$ cat src/rtl/uart_byte_rx.sv
// UART receiver: 2-flop synchronised RX pin, mid-bit sampling, one-cycle valid/frame-error strobes.
// Optional parity checking is enabled by defining UART_RX_PARITY_EN (adds PARITY_ODD and o_uart_rx_parity_err).
module uart_byte_rx #(
    parameter int CLK_HZ       = 50_000_000,
    parameter int BIT_RATE     = 9600,
    parameter int PAYLOAD_BITS = 8,
    parameter int STOP_BITS    = 1
`ifdef UART_RX_PARITY_EN
    ,
    parameter bit PARITY_ODD   = 1'b0
`endif
) (
    input  logic                    i_clk,
    input  logic                    i_reset,
    input  logic                    i_uart_rx_en,
    input  logic                    i_uart_rxd,
    output logic [PAYLOAD_BITS-1:0] o_uart_rx_data,
    output logic                    o_uart_rx_valid,
    output logic                    o_uart_rx_frame_err,
    output logic                    o_uart_rx_busy
`ifdef UART_RX_PARITY_EN
    ,
    output logic                    o_uart_rx_parity_err
`endif
);

    // state     | meaning
    // IDLE      | line idle, waiting for a low rxd_s while enabled
    // START     | half a bit after the falling edge, confirm the start bit
    // DATA      | sample PAYLOAD_BITS data bits, LSB first
    // PARITY    | sample the parity bit (parity build only)
    // STOP      | sample STOP_BITS stop bits, then strobe valid or frame error
    // WAIT_IDLE | line stuck low after a bad stop bit, wait for it to go high

    localparam int CPB   = CLK_HZ / BIT_RATE;
    localparam int CNT_W = (CPB > 1) ? $clog2(CPB) : 1;
    localparam int BIT_W = $clog2(PAYLOAD_BITS + 1);

    localparam logic [CNT_W-1:0] HALF_LOAD = CNT_W'(CPB / 2 - 1);
    localparam logic [CNT_W-1:0] BIT_LOAD  = CNT_W'(CPB - 1);
    localparam logic [BIT_W-1:0] LAST_DATA = BIT_W'(PAYLOAD_BITS - 1);
    localparam logic [BIT_W-1:0] LAST_STOP = BIT_W'(STOP_BITS - 1);

    localparam logic [2:0] S_IDLE      = 3'd0;
    localparam logic [2:0] S_START     = 3'd1;
    localparam logic [2:0] S_DATA      = 3'd2;
    localparam logic [2:0] S_STOP      = 3'd4;
    localparam logic [2:0] S_WAIT_IDLE = 3'd5;
`ifdef UART_RX_PARITY_EN
    localparam logic [2:0] S_PARITY    = 3'd3;
`endif

    logic                    rxd_meta;
    logic                    rxd_s;
    logic [2:0]              state,      state_nxt;
    logic [CNT_W-1:0]        cnt,        cnt_nxt;
    logic [BIT_W-1:0]        bit_idx,    bit_nxt;
    logic [PAYLOAD_BITS-1:0] shreg,      shreg_nxt;
    logic                    stop_bad,   stop_bad_nxt;
    logic [PAYLOAD_BITS-1:0] data_nxt;
    logic                    valid_nxt;
    logic                    ferr_nxt;
    logic                    tick;
    logic                    stop_bad_now;
`ifdef UART_RX_PARITY_EN
    logic                    par_acc,    par_acc_nxt;
    logic                    par_bad,    par_bad_nxt;
    logic                    perr_nxt;
`endif

    always_ff @(posedge i_clk) begin
        if (i_reset) begin
            rxd_meta <= 1'b1;
            rxd_s    <= 1'b1;
        end else begin
            rxd_meta <= i_uart_rxd;
            rxd_s    <= rxd_meta;
        end
    end

    // Bit timer is a down-counter; every sample happens on its terminal count.
    assign tick         = (cnt == '0);
    assign stop_bad_now = stop_bad | ~rxd_s;

    always_comb begin
        state_nxt    = state;
        cnt_nxt      = cnt;
        bit_nxt      = bit_idx;
        shreg_nxt    = shreg;
        stop_bad_nxt = stop_bad;
        data_nxt     = o_uart_rx_data;
        valid_nxt    = 1'b0;
        ferr_nxt     = 1'b0;
`ifdef UART_RX_PARITY_EN
        par_acc_nxt  = par_acc;
        par_bad_nxt  = par_bad;
        perr_nxt     = 1'b0;
`endif
        case (state)
            S_IDLE: begin
                if (!rxd_s && i_uart_rx_en) begin
                    state_nxt    = S_START;
                    cnt_nxt      = HALF_LOAD;
                    bit_nxt      = '0;
                    stop_bad_nxt = 1'b0;
`ifdef UART_RX_PARITY_EN
                    par_acc_nxt  = 1'b0;
                    par_bad_nxt  = 1'b0;
`endif
                end
            end
            S_START: begin
                if (!tick) begin
                    cnt_nxt = cnt - CNT_W'(1);
                end else if (rxd_s) begin
                    state_nxt = S_IDLE;
                end else begin
                    state_nxt = S_DATA;
                    cnt_nxt   = BIT_LOAD;
                end
            end
            S_DATA: begin
                if (!tick) begin
                    cnt_nxt = cnt - CNT_W'(1);
                end else begin
                    cnt_nxt   = BIT_LOAD;
                    shreg_nxt = {rxd_s, shreg[PAYLOAD_BITS-1:1]};
`ifdef UART_RX_PARITY_EN
                    par_acc_nxt = par_acc ^ rxd_s;
`endif
                    if (bit_idx == LAST_DATA) begin
                        bit_nxt = '0;
`ifdef UART_RX_PARITY_EN
                        state_nxt = S_PARITY;
`else
                        state_nxt = S_STOP;
`endif
                    end else begin
                        bit_nxt = bit_idx + BIT_W'(1);
                    end
                end
            end
`ifdef UART_RX_PARITY_EN
            S_PARITY: begin
                if (!tick) begin
                    cnt_nxt = cnt - CNT_W'(1);
                end else begin
                    cnt_nxt     = BIT_LOAD;
                    par_bad_nxt = ((par_acc ^ rxd_s) != PARITY_ODD);
                    state_nxt   = S_STOP;
                end
            end
`endif
            S_STOP: begin
                if (!tick) begin
                    cnt_nxt = cnt - CNT_W'(1);
                end else if (bit_idx != LAST_STOP) begin
                    cnt_nxt      = BIT_LOAD;
                    bit_nxt      = bit_idx + BIT_W'(1);
                    stop_bad_nxt = stop_bad_now;
                end else if (stop_bad_now) begin
                    ferr_nxt  = 1'b1;
                    state_nxt = S_WAIT_IDLE;
                end else begin
                    // Back to IDLE mid-stop-bit so an immediately following start bit is caught.
                    state_nxt = S_IDLE;
`ifdef UART_RX_PARITY_EN
                    if (par_bad) begin
                        perr_nxt = 1'b1;
                    end else begin
                        valid_nxt = 1'b1;
                        data_nxt  = shreg;
                    end
`else
                    valid_nxt = 1'b1;
                    data_nxt  = shreg;
`endif
                end
            end
            S_WAIT_IDLE: begin
                if (rxd_s) begin
                    state_nxt = S_IDLE;
                end
            end
            default: begin
                state_nxt = S_IDLE;
            end
        endcase
    end

    always_ff @(posedge i_clk) begin
        if (i_reset) begin
            state               <= S_IDLE;
            cnt                 <= '0;
            bit_idx             <= '0;
            shreg               <= '0;
            stop_bad            <= 1'b0;
            o_uart_rx_data      <= '0;
            o_uart_rx_valid     <= 1'b0;
            o_uart_rx_frame_err <= 1'b0;
            o_uart_rx_busy      <= 1'b0;
`ifdef UART_RX_PARITY_EN
            par_acc             <= 1'b0;
            par_bad             <= 1'b0;
            o_uart_rx_parity_err <= 1'b0;
`endif
        end else begin
            state               <= state_nxt;
            cnt                 <= cnt_nxt;
            bit_idx             <= bit_nxt;
            shreg               <= shreg_nxt;
            stop_bad            <= stop_bad_nxt;
            o_uart_rx_data      <= data_nxt;
            o_uart_rx_valid     <= valid_nxt;
            o_uart_rx_frame_err <= ferr_nxt;
            o_uart_rx_busy      <= (state_nxt != S_IDLE);
`ifdef UART_RX_PARITY_EN
            par_acc             <= par_acc_nxt;
            par_bad             <= par_bad_nxt;
            o_uart_rx_parity_err <= perr_nxt;
`endif
        end
    end

endmodule

$ cat config.mk
export PLATFORM = asap7
export DESIGN_NAME = uart_byte_rx
export DESIGN_NICKNAME = d
export VERILOG_FILES = /design/src/rtl/uart_byte_rx.sv
export SDC_FILE = /design/constraint.sdc
export NUM_CORES = 1
export LEC_CHECK = 0
export BUFFER_PORTS_ARGS = -buffer_cell BUFx2_ASAP7_75t_R
export CAP_MARGIN = 0
export CORE_ASPECT_RATIO = 0.6
export CORE_UTILIZATION = 40
export CORNER = WC
export DETAILED_ROUTE_END_ITERATION = 8
export HOLD_SLACK_MARGIN = 6.0
export SYNTH_ARGS = -nofsm -noshare
export SYNTH_HDL_FRONTEND = slang
export SYNTH_SLANG_ARGS = --single-unit
$ cat constraint.sdc
# times in ps, capacitances in fF
create_clock -name i_clk -period 1230 [get_ports i_clk]
set_clock_uncertainty 15 [all_clocks]
set_input_delay 246 -clock i_clk [delete_from_list [all_inputs] [get_ports i_clk]]
set_output_delay 246 -clock i_clk [all_outputs]
set_load 1 [all_outputs]
$ cat asap7_excerpts/config.mk
# Excerpt of asap7/config.mk
# The design's config.mk overrides what is set with ?=.
export DONT_USE_CELLS          = *x1p*_ASAP7* *xp*_ASAP7*
export DONT_USE_CELLS          += SDF* ICG*
export IO_PLACER_H             ?= M4
export IO_PLACER_V             ?= M5
export MIN_ROUTING_LAYER       ?= M2
export MIN_CLK_ROUTING_LAYER   ?= M4
export MAX_ROUTING_LAYER       ?= M7
$ cat asap7_excerpts/tech.lef
# Excerpt of asap7/lef/asap7_tech_1x_201209.lef
LAYER M1
  TYPE ROUTING ;
  DIRECTION VERTICAL ;
  PITCH 0.036 ;
  WIDTH 0.018 ;
END M1
LAYER M2
  TYPE ROUTING ;
  DIRECTION HORIZONTAL ;
  WIDTH 0.018 ;
  PITCH 0.045 0.036 ;
END M2
LAYER M3
  TYPE ROUTING ;
  DIRECTION VERTICAL ;
  PITCH 0.036 ;
  WIDTH 0.018 ;
END M3
LAYER M4
  TYPE ROUTING ;
  DIRECTION HORIZONTAL ;
  PITCH 0.048 ;
  WIDTH 0.024 ;
END M4
LAYER M5
  TYPE ROUTING ;
  DIRECTION VERTICAL ;
  PITCH 0.048 ;
  WIDTH 0.024 ;
END M5
LAYER M6
  TYPE ROUTING ;
  DIRECTION HORIZONTAL ;
  PITCH 0.064 ;
  WIDTH 0.032 ;
END M6
LAYER M7
  TYPE ROUTING ;
  DIRECTION VERTICAL ;
  PITCH 0.064 ;
  WIDTH 0.032 ;
  TYPE ROUTING ;
  DIRECTION VERTICAL ;
END M7
# Excerpt of asap7/lef/asap7sc7p5t_28_R_1x_220121a.lef
SITE asap7sc7p5t
  CLASS CORE ;
  SIZE 0.054 BY 0.270 ;
END asap7sc7p5t
$ cat asap7_excerpts/setRC.tcl
# Excerpt of asap7/setRC.tcl
# Resistance in kohm and capacitance in fF, per um of wire. Final timing uses extracted values instead.
set_layer_rc -layer M2 -resistance 4.62311E-02 -capacitance 1.84542E-01
set_layer_rc -layer M3 -resistance 3.63251E-02 -capacitance 1.53955E-01
set_layer_rc -layer M4 -resistance 2.03083E-02 -capacitance 1.89434E-01
set_layer_rc -layer M5 -resistance 1.93005E-02 -capacitance 1.71593E-01
set_layer_rc -layer M6 -resistance 1.18619E-02 -capacitance 1.76146E-01
set_layer_rc -layer M7 -resistance 1.25311E-02 -capacitance 1.47030E-01
set_wire_rc -signal -resistance 3.23151E-02 -capacitance 1.73323E-01
set_wire_rc -clock -resistance 5.13971E-02 -capacitance 1.44549E-01
$ cat asap7_excerpts/cells.lib
/* Excerpt of the cell library that the flow read, with its values unchanged. It holds, for a
   selection of cell families, the type with the most total area after synthesis. It also covers
   part of the worst setup path after layout. Some of that path's arcs have their delay table, with
   only the index points near the path's slews and loads. Of an arc's conditions, only those that
   set its delay on the path are kept. All files have the units and conditions of the first. Other
   cells, attributes and tables are omitted. */
/* asap7/lib/NLDM/asap7sc7p5t_INVBUF_RVT_SS_nldm_220122.lib.gz */
library (asap7sc7p5t_INVBUF_RVT_SS_nldm_211120) {
  delay_model : table_lookup;
  capacitive_load_unit (1,ff);
  leakage_power_unit : "1pW";
  time_unit : "1ps";
  voltage_unit : "1V";
  nom_temperature : 100;
  nom_voltage : 0.63;
  operating_conditions (PVT_0P63V_100C) {
    process : 1;
    temperature : 100;
    voltage : 0.63;
  }
  lu_table_template (delay_template_7x7_x1) {
    variable_1 : input_net_transition;
    variable_2 : total_output_net_capacitance;
  }
  cell (BUFx2_ASAP7_75t_R) {
    area : 0.0729;
    pin (Y) {
      direction : output;
      function : "A";
      max_capacitance : 92.16;
      timing () {
        related_pin : "A";
        timing_sense : positive_unate;
        timing_type : combinational;
        cell_rise (delay_template_7x7_x1) {
          index_1 ("5, 10, 20");
          index_2 ("11.52, 23.04");
          values ( \
            "58.0474, 95.0163", \
            "59.9505, 96.839", \
            "63.53, 100.531" \
          );
        }
        cell_fall (delay_template_7x7_x1) {
          index_1 ("40, 80, 160");
          index_2 ("5.76, 11.52");
          values ( \
            "52.5143, 66.8659", \
            "64.2226, 78.8034", \
            "79.6918, 94.6481" \
          );
        }
      }
    }
    pin (A) {
      direction : input;
      capacitance : 0.5065;
    }
  }
  cell (INVx1_ASAP7_75t_R) {
    area : 0.04374;
    pin (Y) {
      direction : output;
      function : "!A";
      max_capacitance : 46.08;
      timing () {
        related_pin : "A";
        timing_sense : negative_unate;
        timing_type : combinational;
        cell_fall (delay_template_7x7_x1) {
          index_1 ("80, 160, 320");
          index_2 ("5.76, 11.52");
          values ( \
            "61.344, 89.3587", \
            "84.6722, 119.795", \
            "116.631, 166.354" \
          );
        }
      }
    }
    pin (A) {
      direction : input;
      capacitance : 0.578766;
    }
  }
}
/* asap7/lib/NLDM/asap7sc7p5t_OA_RVT_SS_nldm_211120.lib.gz */
library (asap7sc7p5t_OA_RVT_SS_nldm_211120) {
  lu_table_template (delay_template_7x7_x1) {
    variable_1 : input_net_transition;
    variable_2 : total_output_net_capacitance;
  }
  cell (OA211x2_ASAP7_75t_R) {
    area : 0.11664;
    leakage_power () {
      value : 2244.72;
    }
    pin (Y) {
      direction : output;
      function : "(A1 * B * C) + (A2 * B * C)";
      max_capacitance : 92.16;
      timing () {
        related_pin : "C";
        timing_sense : positive_unate;
        timing_type : combinational;
        when : "(A1 * A2 * B)";
        cell_fall (delay_template_7x7_x1) {
          index_1 ("40, 80, 160");
          index_2 ("1.44, 2.88");
          values ( \
            "67.6786, 73.9354", \
            "82.7357, 88.9136", \
            "109.168, 115.834" \
          );
        }
      }
    }
    pin (A1) {
      direction : input;
      capacitance : 0.452518;
    }
    pin (A2) {
      direction : input;
      capacitance : 0.481403;
    }
    pin (B) {
      direction : input;
      capacitance : 0.364942;
    }
    pin (C) {
      direction : input;
      capacitance : 0.375156;
    }
  }
}
/* asap7/lib/NLDM/asap7sc7p5t_SEQ_RVT_SS_nldm_220123.lib */
library (asap7sc7p5t_SEQ_RVT_SS_nldm_220123) {
  cell (DFFHQNx1_ASAP7_75t_R) {
    area : 0.2916;
    leakage_power () {
      value : 3148.24;
    }
    pin (QN) {
      direction : output;
      function : "IQN";
      max_capacitance : 46.08;
    }
    pin (CLK) {
      direction : input;
      capacitance : 0.446638;
    }
    pin (D) {
      direction : input;
      capacitance : 0.524726;
    }
    ff (IQN,IQNN) {
      clocked_on : "CLK";
      next_state : "!D";
    }
  }
}
/* asap7/lib/NLDM/asap7sc7p5t_SIMPLE_RVT_SS_nldm_211120.lib.gz */
library (asap7sc7p5t_SIMPLE_RVT_SS_nldm_211120) {
  cell (NAND2x1_ASAP7_75t_R) {
    area : 0.08748;
    leakage_power () {
      value : 1019.9;
    }
    pin (Y) {
      direction : output;
      function : "(!A) + (!B)";
      max_capacitance : 46.08;
    }
    pin (A) {
      direction : input;
      capacitance : 0.924899;
    }
    pin (B) {
      direction : input;
      capacitance : 0.924444;
    }
  }
  cell (NOR2x1_ASAP7_75t_R) {
    area : 0.08748;
    leakage_power () {
      value : 1352.53;
    }
    pin (Y) {
      direction : output;
      function : "(!A * !B)";
      max_capacitance : 46.08;
    }
    pin (A) {
      direction : input;
      capacitance : 0.940205;
    }
    pin (B) {
      direction : input;
      capacitance : 0.955654;
    }
  }
}
Use of the excerpt's cells after synthesis
- instances and area (library cell ; count ; area (um2)):
    DFFHQNx1 ; 42 ; 12.247
    OA211x2 ; 20 ; 2.333
    NAND2x1 ; 22 ; 1.925
    NOR2x1 ; 21 ; 1.837
    INVx1 ; 31 ; 1.356
    BUFx2 ; 18 ; 1.312
    other types (28) ; 131 ; 14.143
    total ; 285 ; 35.152

Slew, load and delay along the final worst setup path
Loads are pin plus wire capacitance. Wire resistance can move a delay away from a plain table lookup.
- path kind: input to register
- input arrival: 246.0 ps
- arcs (library cell ; pins ; transitions ; input wire delay (ps) ; slew at the input (ps) ; output load (fF) ; cell delay (ps) ; arrival at the output (ps)):
    BUFx2 ; A -> Y ; rise -> rise ; 0.0 ; 0.1 ; 17.64 ; 74.0 ; 320.0
    INVx1 ; A -> Y ; rise -> fall ; 2.5 ; 138.5 ; 11.07 ; 107.7 ; 430.1
    BUFx2 ; A -> Y ; fall -> fall ; 2.5 ; 140.5 ; 11.12 ; 87.4 ; 520.1
    OA211x2 ; C -> Y ; fall -> fall ; 3.1 ; 71.0 ; 0.84 ; 76.7 ; 599.9
- arrival: 600.0 ps
- required time: 1292.3 ps
- setup slack: 692.3 ps

==> flow_summary.ini <==
[final_layout]
mostFrequentLayoutCell = DFFHQNx1
multiInputGateArea_um2 = 18.0
antenna_cells = 0
finalNetCount = 271
fillCellCount = 434
final_layout_size_suffix_gt1_share_pct = 28.4
final_area_um2 = 34.9
syn_to_final_growth_pct = -0.704
layout_common_cells = DFFHQNx1, INVx1, NAND2x1
register_area_um2 = 12.2

[global_routing]
grtUsageTotal_pct = 5.73
top_usage_layer = M2
grt_overflow_total = 0
grt_util_m2_pct = 15.6
grt_max_degree = 20
m3_usage_pct = 8.84
grt_pass1_wl_um = 959
grtUsagem4_pct = 2.40
grt_pass1_vias = 2067

[synthesis]
ys.flop_type = DFFHQNx1
synth_fp_nets = 289
synth_area_per_cell_um2 = 0.123
async_reset_ff_share_pct = 0
yosysWarnings = 1
ys_seq_area_share_pct = 34.8
synth.distinct_cells = 34
ys_ff_latch = 42
synth_area_um2 = 35.2
syn_inst = 285

[floorplanning]
chipWidth_um = 14.1
start_util_pct = 41.6
num_io_pins = 15
fp.dieH_um = 9.26
fp.dieArea_um2 = 131
rows = 26
fp.coreArea_um2 = 84.5

[placed_design]
gp_congestion = 0.511
io_buffers = 14
hpwlAfterDp_um = 412
postPlaceCellArea_um2 = 34.2

[pwr]
p_leak_nw = 454
p_total_w = 0.0000637
p_per_area_nw_per_um2 = 1830
irDropWorstVdd_mv = 0.499

[status]
status = complete, no violations

[run]
maxCapViolCount = 0

[critical_path]
critPathSlowestCell = INVx1
path_cells = BUFx2 > INVx1 > BUFx2 > OA211x2
worst-path-stages = 4
crit_type = input pin to flop
cp-end-kind = flop
crit_top_cell = BUFx2
cp_slowest_stage_delay_ps = 108
worstPathMaxFanout = 19
arrival_ps = 600
start_kind = input pin
crit_family = buffers and inverters
cp.required_ps = 1292
rr_worst_depth = 5
crit_buf_inv = 3

[sta]
tightest_slew_ps = 211
rsz0062_at_grt = no
slew_viol_final = 0
finalHoldViolations = 0
finalCritPeriodShare_pct = 43.7
period_minus_slack_ps = 538
finalSetupViolCount = 0
maxSlewHeadroom_pct = 34.0
tns_ps = 0
max_freq_ghz = 1.86

[drt]
drc = 0
vias = 2278
first_pass_iters = 4
final_antenna_net_count = 0
routedWlPerCell_um = 1.83
viasPerCell = 7.12
wl_um = 587
drt_iter0_markers = 59

[hold_path]
worstHoldPathType = flop to flop
whs_path_depth = 1

[clock_network]
insertion_delay_ps = 83
clk_path_buf_depth = 2
cts_tree = done
cts_sinks = 42
h-tree-depth = 2
postCtsHoldBufs = 0
cts_buffers = 5
cts_setup_buffers = 0
ctsResizeCount = 0
path_clk_slew_ps = 33
cts_root_buf = BUFx4
==> state kept, by name, indices dropped and copies added (netlist names) <==
register,count
bit_idx,4
stop_bad,1
o_uart_rx_data,8
cnt,13
o_uart_rx_frame_err,1
rxd_meta,1
rxd_s,1
o_uart_rx_busy,1
shreg,8
state,3
o_uart_rx_valid,1
==> cells in the mapped netlist, drive strengths merged, types with 2 or more instances <==
| master | count | share of area, % |
|---|---|---|
| AND5 | 4 | 1.8 |
| AOI211 | 2 | 1.0 |
| AND3 | 15 | 3.9 |
| XNOR2 | 2 | 0.95 |
| AOI221 | 2 | 1.2 |
| DFFHQN | 42 | 35 |
| NOR2 | 21 | 5.2 |
| AOI21 | 5 | 1.7 |
| BUF | 40 | 10 |
| OA21 | 6 | 1.7 |
| OR3 | 14 | 3.5 |
| OA211 | 20 | 6.6 |
| AO221 | 2 | 0.87 |
| AND2 | 12 | 3.2 |
| AO21 | 13 | 3.2 |
| OAI21 | 2 | 0.66 |
| AO32 | 10 | 3.3 |
| INV | 31 | 3.9 |
| AND4 | 6 | 1.8 |
| NAND3 | 4 | 1.8 |
| OR2 | 6 | 1.5 |
| NAND2 | 22 | 5.5 |
==> through the flow <==
step                      util [%]  cells  worst slack (ps)  hold slack, ps
after global routing          41.3    320               674            57.3
after floorplan                  -    285               703            52.4
after CTS                     41.3    320               693            55.4
final                         41.3    320               692            55.7
after detailed placement      40.4    312               603            55.3
after global placement        40.4    312               608            56.4
==> cell families after synthesis <==
group                     after synthesis  share of synthesized area (%)
and+or+nand+nor                       107                           29.2
DFF                                    42                           34.8
buffers and inverters                  71                           14.1
xor gates and xnor gates                2                          0.954
AOI/OAI and AO/OA                      63                           20.9
==> worst paths after layout <==
path	start	to	slack, ps
max reg2reg	state[2]	cnt[12]	715
min	rxd_meta	rxd_s	56
min reg2reg	rxd_meta	rxd_s	56
max	i_reset	o_uart_rx_data[6]	692
==> power breakdown <==
part	switching (W)	internal, W
combinational	0.00000720	0.00000525
sequential	0.000000836	0.0000327
clock	0.0000101	0.00000725
==> metal layers <==
layer,wire length (um),vias up
M7,0,-
M6,0,0
M5,10,0
M4,57,16
M3,240,112
M2,278,1227
M1,-,923
==> final cells by class <==
type / count / share of cell area [%]
clock inverter: 1 / 0.209
multi-input combinational: 172 / 51.5
timing repair buffer: 15 / 3.13
tap: 52 / 4.34
clock buffer: 7 / 1.88
sequential: 42 / 35.1
inverter: 31 / 3.88
==> worst reg2reg max path: cells and delay by family (launching register included) <==
family / cells / stage delay, ps
compound gates: 2 / 150
buf+inv: 1 / 74
flops: 1 / 133
simple gates: 2 / 140
Note: power is estimated with default switching activity, not from simulation.
